[config.mk]
export PLATFORM = asap7
export DESIGN_NAME = gates_4_flat
export DESIGN_NICKNAME = d
export VERILOG_FILES = /design/src/rtl/gates4_pkg.sv /design/src/rtl/gates_4_if.sv /design/src/rtl/gates4_reduce.sv /design/src/rtl/gates_4.sv /design/src/flat_wrapper.sv
export SDC_FILE = /design/constraint.sdc
export NUM_CORES = 1
export LEC_CHECK = 0
export ABC_CLOCK_PERIOD_IN_PS = 170
export BUFFER_PORTS_ARGS = -buffer_cell BUFx2_ASAP7_75t_R
export CORE_AREA = 1.5 1.5 5.6 5.8
export CORNER = TC
export CTS_CLUSTER_SIZE = 12
export DETAILED_ROUTE_END_ITERATION = 6
export DIE_AREA = 0 0 7.1 7.3
export GPL_TIMING_DRIVEN = 0
export PLACE_DENSITY = 0.45
export SLEW_MARGIN = 15
export SYNTH_ARGS = -nofsm -noshare
export SYNTH_HDL_FRONTEND = slang
export SYNTH_SLANG_ARGS = --single-unit
export TNS_END_PERCENT = 50
[constraint.sdc]
# times in ps, capacitances in fF
create_clock -name clk -period 170 [get_ports clk]
set_clock_uncertainty 5 [all_clocks]
set_input_delay 8.5 -clock clk [delete_from_list [all_inputs] [get_ports clk]]
set_output_delay 8.5 -clock clk [all_outputs]
set_load 2 [all_outputs]
[src/rtl/gates4_pkg.sv]
// Shared types and sizing for the gates_4 reduction unit.
package gates4_pkg;

  localparam int GATES4_W = 4;

  typedef struct packed {
    logic and_r;
    logic or_r;
    logic xor_r;
  } gates4_res_t;

endpackage

[src/rtl/gates_4_if.sv]
// Operand/result bundle for gates_4: master drives x/in_valid, slave returns the reductions.
interface gates_4_if #(
  parameter int WIDTH = 4
) ();

  logic [WIDTH-1:0] x;
  logic             in_valid;
  logic             and4_;
  logic             or4_;
  logic             xor4_;
  logic             out_valid;

  modport master (
    output x, in_valid,
    input  and4_, or4_, xor4_, out_valid
  );

  modport slave (
    input  x, in_valid,
    output and4_, or4_, xor4_, out_valid
  );

endinterface

[src/rtl/gates4_reduce.sv]
// Purely combinational AND/OR/XOR reductions of the operand vector.
module gates4_reduce
  import gates4_pkg::*;
#(
  parameter int WIDTH = GATES4_W
) (
  input  logic [WIDTH-1:0] x,
  output logic             and_r,
  output logic             or_r,
  output logic             xor_r
);

  assign and_r = &x;
  assign or_r  = |x;
  assign xor_r = ^x;

endmodule

[src/rtl/gates_4.sv]
// Registered four-input reduction unit: one result per valid input, 1-cycle latency.
module gates_4
  import gates4_pkg::*;
#(
  parameter int WIDTH = GATES4_W
) (
  input  logic       clk,
  input  logic       rst_n,
  gates_4_if.slave   bus
);

  gates4_res_t res_p0;
  gates4_res_t res_p1;
  logic        vld_p1;

  gates4_reduce #(
    .WIDTH (WIDTH)
  ) u_reduce (
    .x     (bus.x),
    .and_r (res_p0.and_r),
    .or_r  (res_p0.or_r),
    .xor_r (res_p0.xor_r)
  );

  // p0 -> p1: capture on valid, hold otherwise; reset clears data too so LEDs go dark at once
  always_ff @(posedge clk or negedge rst_n) begin
    if (!rst_n) begin
      res_p1 <= '0;
      vld_p1 <= 1'b0;
    end else begin
      vld_p1 <= bus.in_valid;
      if (bus.in_valid) begin
        res_p1 <= res_p0;
      end
    end
  end

  assign bus.and4_     = res_p1.and_r;
  assign bus.or4_      = res_p1.or_r;
  assign bus.xor4_     = res_p1.xor_r;
  assign bus.out_valid = vld_p1;

endmodule

[src/flat_wrapper.sv]
// flat-port wrapper written by rule: the top's interface ports become plain ports
module gates_4_flat import gates4_pkg::*;
#(
  parameter int WIDTH = GATES4_W
)
  (clk, rst_n, bus_x, bus_in_valid, bus_and4_, bus_or4_, bus_xor4_, bus_out_valid);
  gates_4_if #(.WIDTH(WIDTH)) bus_i ();
  input  logic clk;
  input  logic rst_n;
  input wire logic [$bits(bus_i.x)-1:0] bus_x;
  input wire logic [$bits(bus_i.in_valid)-1:0] bus_in_valid;
  output wire logic [$bits(bus_i.and4_)-1:0] bus_and4_;
  output wire logic [$bits(bus_i.or4_)-1:0] bus_or4_;
  output wire logic [$bits(bus_i.xor4_)-1:0] bus_xor4_;
  output wire logic [$bits(bus_i.out_valid)-1:0] bus_out_valid;
  assign bus_i.x = bus_x;
  assign bus_i.in_valid = bus_in_valid;
  assign bus_and4_ = bus_i.and4_;
  assign bus_or4_ = bus_i.or4_;
  assign bus_xor4_ = bus_i.xor4_;
  assign bus_out_valid = bus_i.out_valid;
  gates_4 #(.WIDTH(WIDTH)) u_core (.clk(clk), .rst_n(rst_n), .bus(bus_i));
endmodule
==> results of run 1 <==
per-layer routing:
layer / global-route usage (%) / routed length, µm / vias up
M7: 0 / 0 / -
M3: 2.40 / 23 / 15
M2: 3.16 / 25 / 119
M5: 2.46 / 8 / 0
M6: 0 / 0 / 0
M4: 0.649 / 6 / 5
M1: - / - / 93
sequential cells by signal (all words and copies together), names as in the netlist:
| register | flops |
|---|---|
| u_core.bus.and4_ | 1 |
| u_core.bus.or4_ | 1 |
| u_core.bus.out_valid | 1 |
| u_core.bus.xor4_ | 1 |
through the flow:
stage                     cell area [µm²]  hold slack, ps  std cells  total power (µW)
after global routing                 5.25            8.50         70              75.0
after global placement               4.67           -1.51         62              43.2
after floorplan                      3.06           -17.7         22              35.8
after CTS                            5.25            8.14         70              73.0
after detailed placement             4.67           -1.35         62              43.3
final                                5.25            8.53         70              72.5
Yosys cell counts:
master	instances
OR5x1	1
AO21x1	1
DFFASRHQNx1	4
TIEHIx1	1
OA21x2	2
INVx2	1
INVx1	4
AND5x1	1
XOR2x1	1
NAND2x1	1
XNOR2x1	2
critical path: cells and delay by family, from the launching register on:
kind,cells,cell delay (ps)
flip-flops,1,62
buffers and inverters,2,35
cell type report:
cell class                 count  area (µm²)  share of cell area, %
sequential                     4        1.52                   28.9
multi-input combinational      9        1.14                   21.7
timing repair buffer          15        1.09                   20.8
tap                           30       0.875                   16.7
inverter                       5       0.233                   4.44
clock buffer                   3       0.219                   4.17
tie                            4       0.175                   3.33
power by group through the flow:
stage	combinational (µW)	clock (µW)	sequential (µW)
after global placement	16.7	0	26.5
after global routing	19.5	29.2	26.3
after CTS	18.7	28.0	26.2
final	18.5	27.9	26.1
after floorplan	9.55	0	26.3
after detailed placement	16.8	0	26.5
how the worst max path moves through the flow:
stage / startpoint / end / slack [ps] / depth (start not counted)
6_report: u_core.bus.xor4_ / bus_xor4_ / 26 / 2
5_1_grt: u_core.bus.xor4_ / bus_xor4_ / 20 / 2
4_1_cts: u_core.bus.xor4_ / bus_xor4_ / 24 / 2
3_5_place_dp: u_core.bus.xor4_ / u_core.bus.xor4_ / 45 / 2
3_3_place_gp: u_core.bus.xor4_ / u_core.bus.xor4_ / 45 / 2
2_1_floorplan: u_core.bus.xor4_ / u_core.bus.xor4_ / 49 / 2
kinds of logic (layout without fill, tap and decap cells):
family                    count (synthesis)  in the layout  synth area share [%]
buffers and inverters                     5             23                  7.96
DFF                                       4              4                  51.7
AOI/OAI and AO/OA                         3              3                  9.95
xor gates and xnor gates                  3              3                  17.9
and+or+nand+nor                           3              3                  10.9
other                                     1              4                  1.49
==> impl_metrics.ini, run 1 <==
[cts]
clk_latency_ps = 34
post_cts_resized = 0
htree_num_levels = 1
numCtsBuffers = 3
cts_hold_buf = 5
cts_tree = done
post-cts-setup-buffers = 0
clk_pin_slew_ps = 9
cts_root_buf = BUFx2
cts_sinks = 4
clock_tree.buffer_depth = 2

[routing]
num_vias = 232
drtIter0Drc = 0
ant_nets = 0
via_per_inst = 3.31
wl_per_cell_um = 0.886
wl_um = 62
drc = 0
drt_pass1_iterations = 1

[floorplan]
core-area_um2 = 16.4
num_rows = 15
die_w_um = 7.10
initial_core_util_pct = 17.9
die_area_um2 = 51.8
die_h_um = 7.30
ios = 11

[synthesis]
syn_avg_cell_area_um2 = 0.154
yosysTopAreaCellShare_pct = 51.7
yosysTopAreaCell = DFFASRHQNx1
ys_seq_area_share_pct = 51.7
yosys.cell_types.count = 11
ys_ff_latch = 4
synthCells = 19
ys_top_cells_by_area = DFFASRHQNx1 (52%), XNOR2x1 (12%), OA21x2 (7.0%)
synth_area_um2 = 2.93
ys_warn_count = 1

[pwr]
internal_power_uw = 52.4
total_leakage_power_uw = 0.00319
switching_share_pct = 27.8
seqPwrFrac_pct = 36.0
netSwitchingPower_uw = 20.2
ir_drop_mv = 2.48
p_per_area_mw_per_mm2 = 13800
power_frac_comb_pct = 25.5
p_clk_share_pct = 38.5

[setup_path]
reg2reg_depth = 2
r2r_slack_ps = 44
r2r-start = u_core.bus.xor4_
path_class = flop to output pin
r2r_end = u_core.bus.xor4_
slowest_delay_ps = 62
required_ps = 157
startpoint_type = flop
crit_fanout = 2
cp.arrival_ps = 131
end_kind = output pin
crit_slowest_cell = DFFASRHQNx1
path_cells = INVx1 -> BUFx2

[global_route]
globalRoute.totalOverflow = 0
grt_pass1_vias = 244
grt_use_total_pct = 1.70
grt_pass1_wl_um = 102
grt_start_max_net_pins = 5

[sta]
setup_ws_ps = 25.6
worstMarginPinSlew_ps = 31.6
min_period_over_period_pct = 84.9
hold_viol_final = 0
slew_headroom_pct = 90.1
setup_viol = 0
grt_setup_unrepaired = no
slew_violations = 0
min_period_ps = 144
max_freq_ghz = 6.93
timing.setup.tns_ps = 0

[min_path]
hold_path.class = primary input to async pin

[placement]
dp_slack_ps = 45.3
io_buffers = 10
place.gp.congestion = 0.457
hpwl_um = 55.1

[cells_and_area]
fin_util_pct = 32.0
drive_gt1_share_pct = 52.5
layout_common_cells = BUFx2 (18), INVx1 (4), DFFASRHQNx1 (4), TIEHIx1 (4)
finalNetCount = 49
final_common_cell = BUFx2
num_antenna_cells = 0
area_growth_pct = 79.1
nFillCells = 94

[status]
status = finished, final reports clean

[flow_run]
cap_viol_max_count = 0
No activity file was read; power rests on OpenSTA's default activity.
==> run 2: changes to the inputs <==
- ABC_AREA: not set -> 1
- ABC_CLOCK_PERIOD_IN_PS: 170 -> 150
- PLACE_DENSITY: 0.45 -> 0.47
- clock period: 170 -> 150 ps (I/O delays scaled with it)
==> run 2 against run 1 <==
Effect of this change:
- count of clock-buffer cells in the layout unchanged
- die area is the same
- sequential share of layout area decreased by 1.7 points
- flip-flop and latch count stayed put
- first-iteration DRC count is 2 higher
- final cell count increased by 5.7%
- critical endpoint is now bus_or4_
- largest cell class unchanged
- largest power group unchanged
==> impl_metrics.ini, run 2 <==
[setup_path]
crit_slowest_cell = DFFASRHQNx1
path_class = flop to output pin
startpoint_type = flop
crit_fanout = 2
required_ps = 138
cp.arrival_ps = 131
reg2reg_depth = 3
slowest_delay_ps = 62
end_kind = output pin
path_cells = INVx1 -> BUFx2

[synthesis]
syn_avg_cell_area_um2 = 0.144
synth_common_cells = INVx1 (5), DFFASRHQNx1 (4), NOR2x1 (3)
yosysTopAreaCellShare_pct = 47.9
yosysTopAreaCell = DFFASRHQNx1
synth.most_common_cell = INVx1
synthCells = 22
ys_seq_area_share_pct = 47.9
yosys.cell_types.count = 11
ys_warn_count = 1
async_flop_share_pct = 100
synth_area_um2 = 3.16
ys_top_cells_by_area = DFFASRHQNx1 (48%), NOR2x1 (8.3%), OAI21x1 (7.4%)
synthFlopType = DFFASRHQNx1
ys_ff_latch = 4

[global_route]
grt_pass1_wl_um = 100
grt_pass1_vias = 255
globalRoute.totalOverflow = 0
grt_start_max_net_pins = 6
grt_use_total_pct = 1.71

[status]
status = finished, final reports clean

[routing]
via_per_inst = 3.04
ant_nets = 0
drc = 0
wl_um = 59
drtIter0Drc = 2
num_vias = 225
drt_pass1_iterations = 2
wl_per_cell_um = 0.797

[floorplan]
initial_core_util_pct = 19.3
num_rows = 15
die_h_um = 7.30
die_area_um2 = 51.8
die_w_um = 7.10
core-area_um2 = 16.4
ios = 11

[sta]
worstMarginPinSlew_ps = 31.6
min_period_ps = 144
max_freq_ghz = 6.96
hold_viol_final = 0
grt_setup_unrepaired = no
setup_viol = 0
timing.setup.tns_ps = 0
min_period_over_period_pct = 95.8
worst_hold_slack_ps = 1.51
setup_ws_ps = 6.23
slew_violations = 0
slew_headroom_pct = 90.1

[placement]
placed_cell_area_um2 = 4.90
place.gp.congestion = 0.466
dp_slack_ps = 24.7
hpwl_um = 49.5
io_buffers = 10

[cells_and_area]
final_common_cell = BUFx2
num_antenna_cells = 0
final_cell_area_um2 = 5.57
finalNetCount = 53
area_growth_pct = 76.0
drive_gt1_share_pct = 47.7
fin_util_pct = 34.0
layout_common_cells = BUFx2 (18), INVx1 (5), DFFASRHQNx1 (4), TIEHIx1 (4), NOR2x1 (3)

[cts]
cts_tree = done
clk_pin_slew_ps = 9
cts_sinks = 4
numCtsBuffers = 3
htree_num_levels = 1
clk_latency_ps = 34
post_cts_resized = 0
clock_tree.buffer_depth = 2
cts_root_buf = BUFx2

[min_path]
hold_path.class = primary input to flop
min_path_cells = 3

[pwr]
ir_drop_mv = 2.67
total_leakage_power_uw = 0.00334
p_per_area_mw_per_mm2 = 15200

[flow_run]
cap_viol_max_count = 0
[run 2: worst paths after layout]
| kind | end | from | slack [ps] |
|---|---|---|---|
| worst max-delay path | bus_or4_ | u_core.bus.or4_ | 6 |
| worst min-delay path | u_core.bus.or4_ | bus_in_valid | 2 |
| worst max register to register | u_core.bus.and4_ | u_core.bus.and4_ | 19 |
| worst min register to register | u_core.bus.or4_ | u_core.bus.or4_ | 51 |
| max in group asynchronous | u_core.bus.and4_ | rst_n | 117 |
| min in group asynchronous | u_core.bus.xor4_ | rst_n | 7 |
[run 2: logic make-up (layout without fill, tap and decap cells)]
kind of cell,count (synthesis),count (layout),share of synthesized area (%)
AOI/OAI and AO/OA,4,4,12.9
xor gates and xnor gates,3,3,16.1
buffers and inverters,5,24,6.91
DFF,4,4,47.9
other,1,4,1.38
and+or+nand+nor,5,5,14.7
[run 2: through the flow]
stage                     total power (µW)  instances
after floorplan                       42.2         25
after global placement                51.3         65
after detailed placement              51.4         65
after CTS                             85.2         73
after global routing                  88.6         74
final                                 84.9         74
[run 2: layout make-up]
| cell class | count | area [µm²] |
|---|---|---|
| Inverter | 5 | 0.219 |
| Timing Repair Buffer | 16 | 1.18 |
| Tie cell | 4 | 0.175 |
| Fill cell | 86 | 10.8 |
| Sequential cell | 4 | 1.52 |
| Tap cell | 30 | 0.875 |
| Multi-Input combinational cell | 12 | 1.39 |
| Clock buffer | 3 | 0.219 |
[run 2: worst max-delay path: cells and delay by family (launching register included)]
kind / cells / cell delay [ps]
flip-flops: 1 / 62
buffers and inverters: 2 / 35
[run 2: where the power goes]
group	internal (µW)	leakage [µW]	total [µW]	switching, µW
Combinational	12.0	0.00245	24.3	12.2
Clock	20.1	0.000205	31.7	11.7
Sequential	27.8	0.000688	28.9	1.13
[run 2: per-layer routing]
| metal | wire (µm) | part of all wire [%] | vias to the layer above | GRT usage [%] |
|---|---|---|---|---|
| M1 | - | - | 102 | - |
| M2 | 26 | 44 | 105 | 3.23 |
| M3 | 21 | 36 | 13 | 2.21 |
| M4 | 4 | 6.8 | 5 | 0.811 |
| M5 | 6 | 10 | 0 | 2.54 |
| M6 | 0 | 0 | 0 | 0 |
| M7 | 0 | 0 | - | 0 |
[run 2: what timing repair did]
| item | in CTS | in global routing |
|---|---|---|
| hold buffers | 5 | 0 |
| setup buffers | 0 | 1 |
| hold endpoints to repair | 7 | 0 |
| endpoints found under the setup margin | 0 | 1 |
==> run 3: changes to the inputs <==
- CORE_AREA: 1.5 1.5 5.6 5.8 -> 1.2 1.2 5.3 5.5
- DIE_AREA: 0 0 7.1 7.3 -> 0 0 6.5 6.7
- SETUP_SLACK_MARGIN: not set -> 40.0
==> run 3 against run 2 <==
Effect of this change:
- flip-flop and latch count unchanged
- register-to-register slack got worse by 2 ps
- via count increased by 5.8%
- count of clock-buffer cells in the layout unchanged
==> impl_metrics.ini, run 3 (synthesis results as in run 2) <==
[status]
status = finished, final reports clean

[setup_path]
reg2reg_depth = 3
end_kind = output pin
path_cells = INVx1 -> BUFx3
cp.arrival_ps = 127
cp_top_family = flip-flops
crit_end = bus_or4_
crit_fanout = 2
required_ps = 138
crit_slowest_cell = DFFASRHQNx1
r2r_slack_ps = 17
r2r_end = u_core.bus.or4_
path_buf_inv = 2
r2r-start = u_core.bus.or4_
cp.depth = 2
path_class = flop to output pin
startpoint_type = flop
slowest_delay_ps = 59
crit_path_start = u_core.bus.or4_

[routing]
num_vias = 238
ant_nets = 0
via_per_inst = 3.09
drt_pass1_iterations = 2
drtIter0Drc = 7
wl_per_cell_um = 0.766
drc = 0
wl_um = 59

[sta]
min_period_over_period_pct = 92.8
max_freq_ghz = 7.18
slew_headroom_pct = 91.0
slew_violations = 0
grt_setup_unrepaired = yes
worstMarginPinSlew_ps = 28.7
hold_viol_final = 0
timing.setup.tns_ps = 0
setup_viol = 0
min_period_ps = 139

[placement]
io_buffers = 10
place.gp.congestion = 0.448
hpwl_um = 48.2

[min_path]
hold_path.class = primary input to flop

[cts]
htree_num_levels = 1
clk_latency_ps = 34
numCtsBuffers = 3
clk_pin_slew_ps = 9
cts_tree = done
cts_root_buf = BUFx2
clock_tree.buffer_depth = 2
cts_sinks = 4

[global_route]
grt_start_max_net_pins = 6
grt_pass1_wl_um = 108
grt_use_total_pct = 2.10
globalRoute.totalOverflow = 0
grt_pass1_vias = 273

[cells_and_area]
finalNetCount = 56
drive_gt1_share_pct = 53.2
fin_util_pct = 36.3
regArea_um2 = 1.52
nFillCells = 86
multi_input_area_um2 = 1.39
area_growth_pct = 88.0
layout_common_cells = BUFx2 (15), BUFx3 (6), INVx1 (4), DFFASRHQNx1 (4), TIEHIx1 (4)
final_common_cell = BUFx2
num_antenna_cells = 0

[pwr]
ir_drop_mv = 3.30
power_uw = 92.3
p_per_area_mw_per_mm2 = 15500
total_leakage_power_uw = 0.00393

[flow_run]
cap_viol_max_count = 0

[floorplan]
core-area_um2 = 16.4
ios = 11
initial_core_util_pct = 19.3
die_h_um = 6.70
die_area_um2 = 43.6
num_rows = 15
die_w_um = 6.50
run 3: routing by layer:
layer | track usage (%) | vias to the layer above | wire length [µm]
M7 | 0 | - | 0
M6 | 0 | 0 | 0
M5 | 2.06 | 0 | 4
M4 | 1.55 | 3 | 8
M3 | 3.66 | 13 | 26
M2 | 3.35 | 112 | 20
M1 | - | 110 | -
run 3: layout make-up:
class / count / share of cell area, %
clock buffer: 3 / 3.68
inverter: 5 / 3.92
multi-input combinational: 12 / 23.3
sequential: 4 / 25.5
tap: 30 / 14.7
tie: 4 / 2.94
timing repair buffer: 19 / 26.0
run 3: how the worst min path moves through the flow:
stage | cells after the start | endpoint | start
floorplan | 0 | u_core.bus.and4_ | rst_n
global placement | 1 | u_core.bus.xor4_ | rst_n
detailed placement | 1 | u_core.bus.xor4_ | rst_n
CTS | 3 | u_core.bus.or4_ | bus_in_valid
global route | 3 | u_core.bus.or4_ | bus_in_valid
finish | 3 | u_core.bus.or4_ | bus_in_valid
run 3: where the power goes:
part           leakage (µW)  switching (µW)  internal [µW]  total [µW]
sequential         0.000688            1.35           27.8        29.2
clock              0.000205            11.8           20.1        31.9
combinational       0.00304            13.6           17.6        31.2
run 3: through the flow:
step | hold WS (ps) | std cells | cell area, µm² | setup WS (ps)
after floorplan | -18.7 | 25 | 3.31 | 29.5
after global placement | -2.56 | 65 | 4.91 | 25.7
after detailed placement | -2.38 | 65 | 4.91 | 25.3
after CTS | 1.36 | 76 | 5.80 | 11.8
after global routing | 1.59 | 77 | 5.95 | 3.22
final | 1.31 | 77 | 5.95 | 10.8
run 3: repair_timing:
item / 4_1_cts / 5_1_grt
resized for setup: 3 / 1
setup buffers: 3 / 1
hold buffers: 5 / 0
endpoints found under the hold margin: 7 / 0
endpoints found under the setup margin: 6 / 7
run 3: worst register-to-register path, delay by kind of cell, from the launching register on:
kind                   cells  stage delay, ps
flip-flops                 1              59
buffers and inverters      2              40
AO/OA/AOI/OAI              1              11
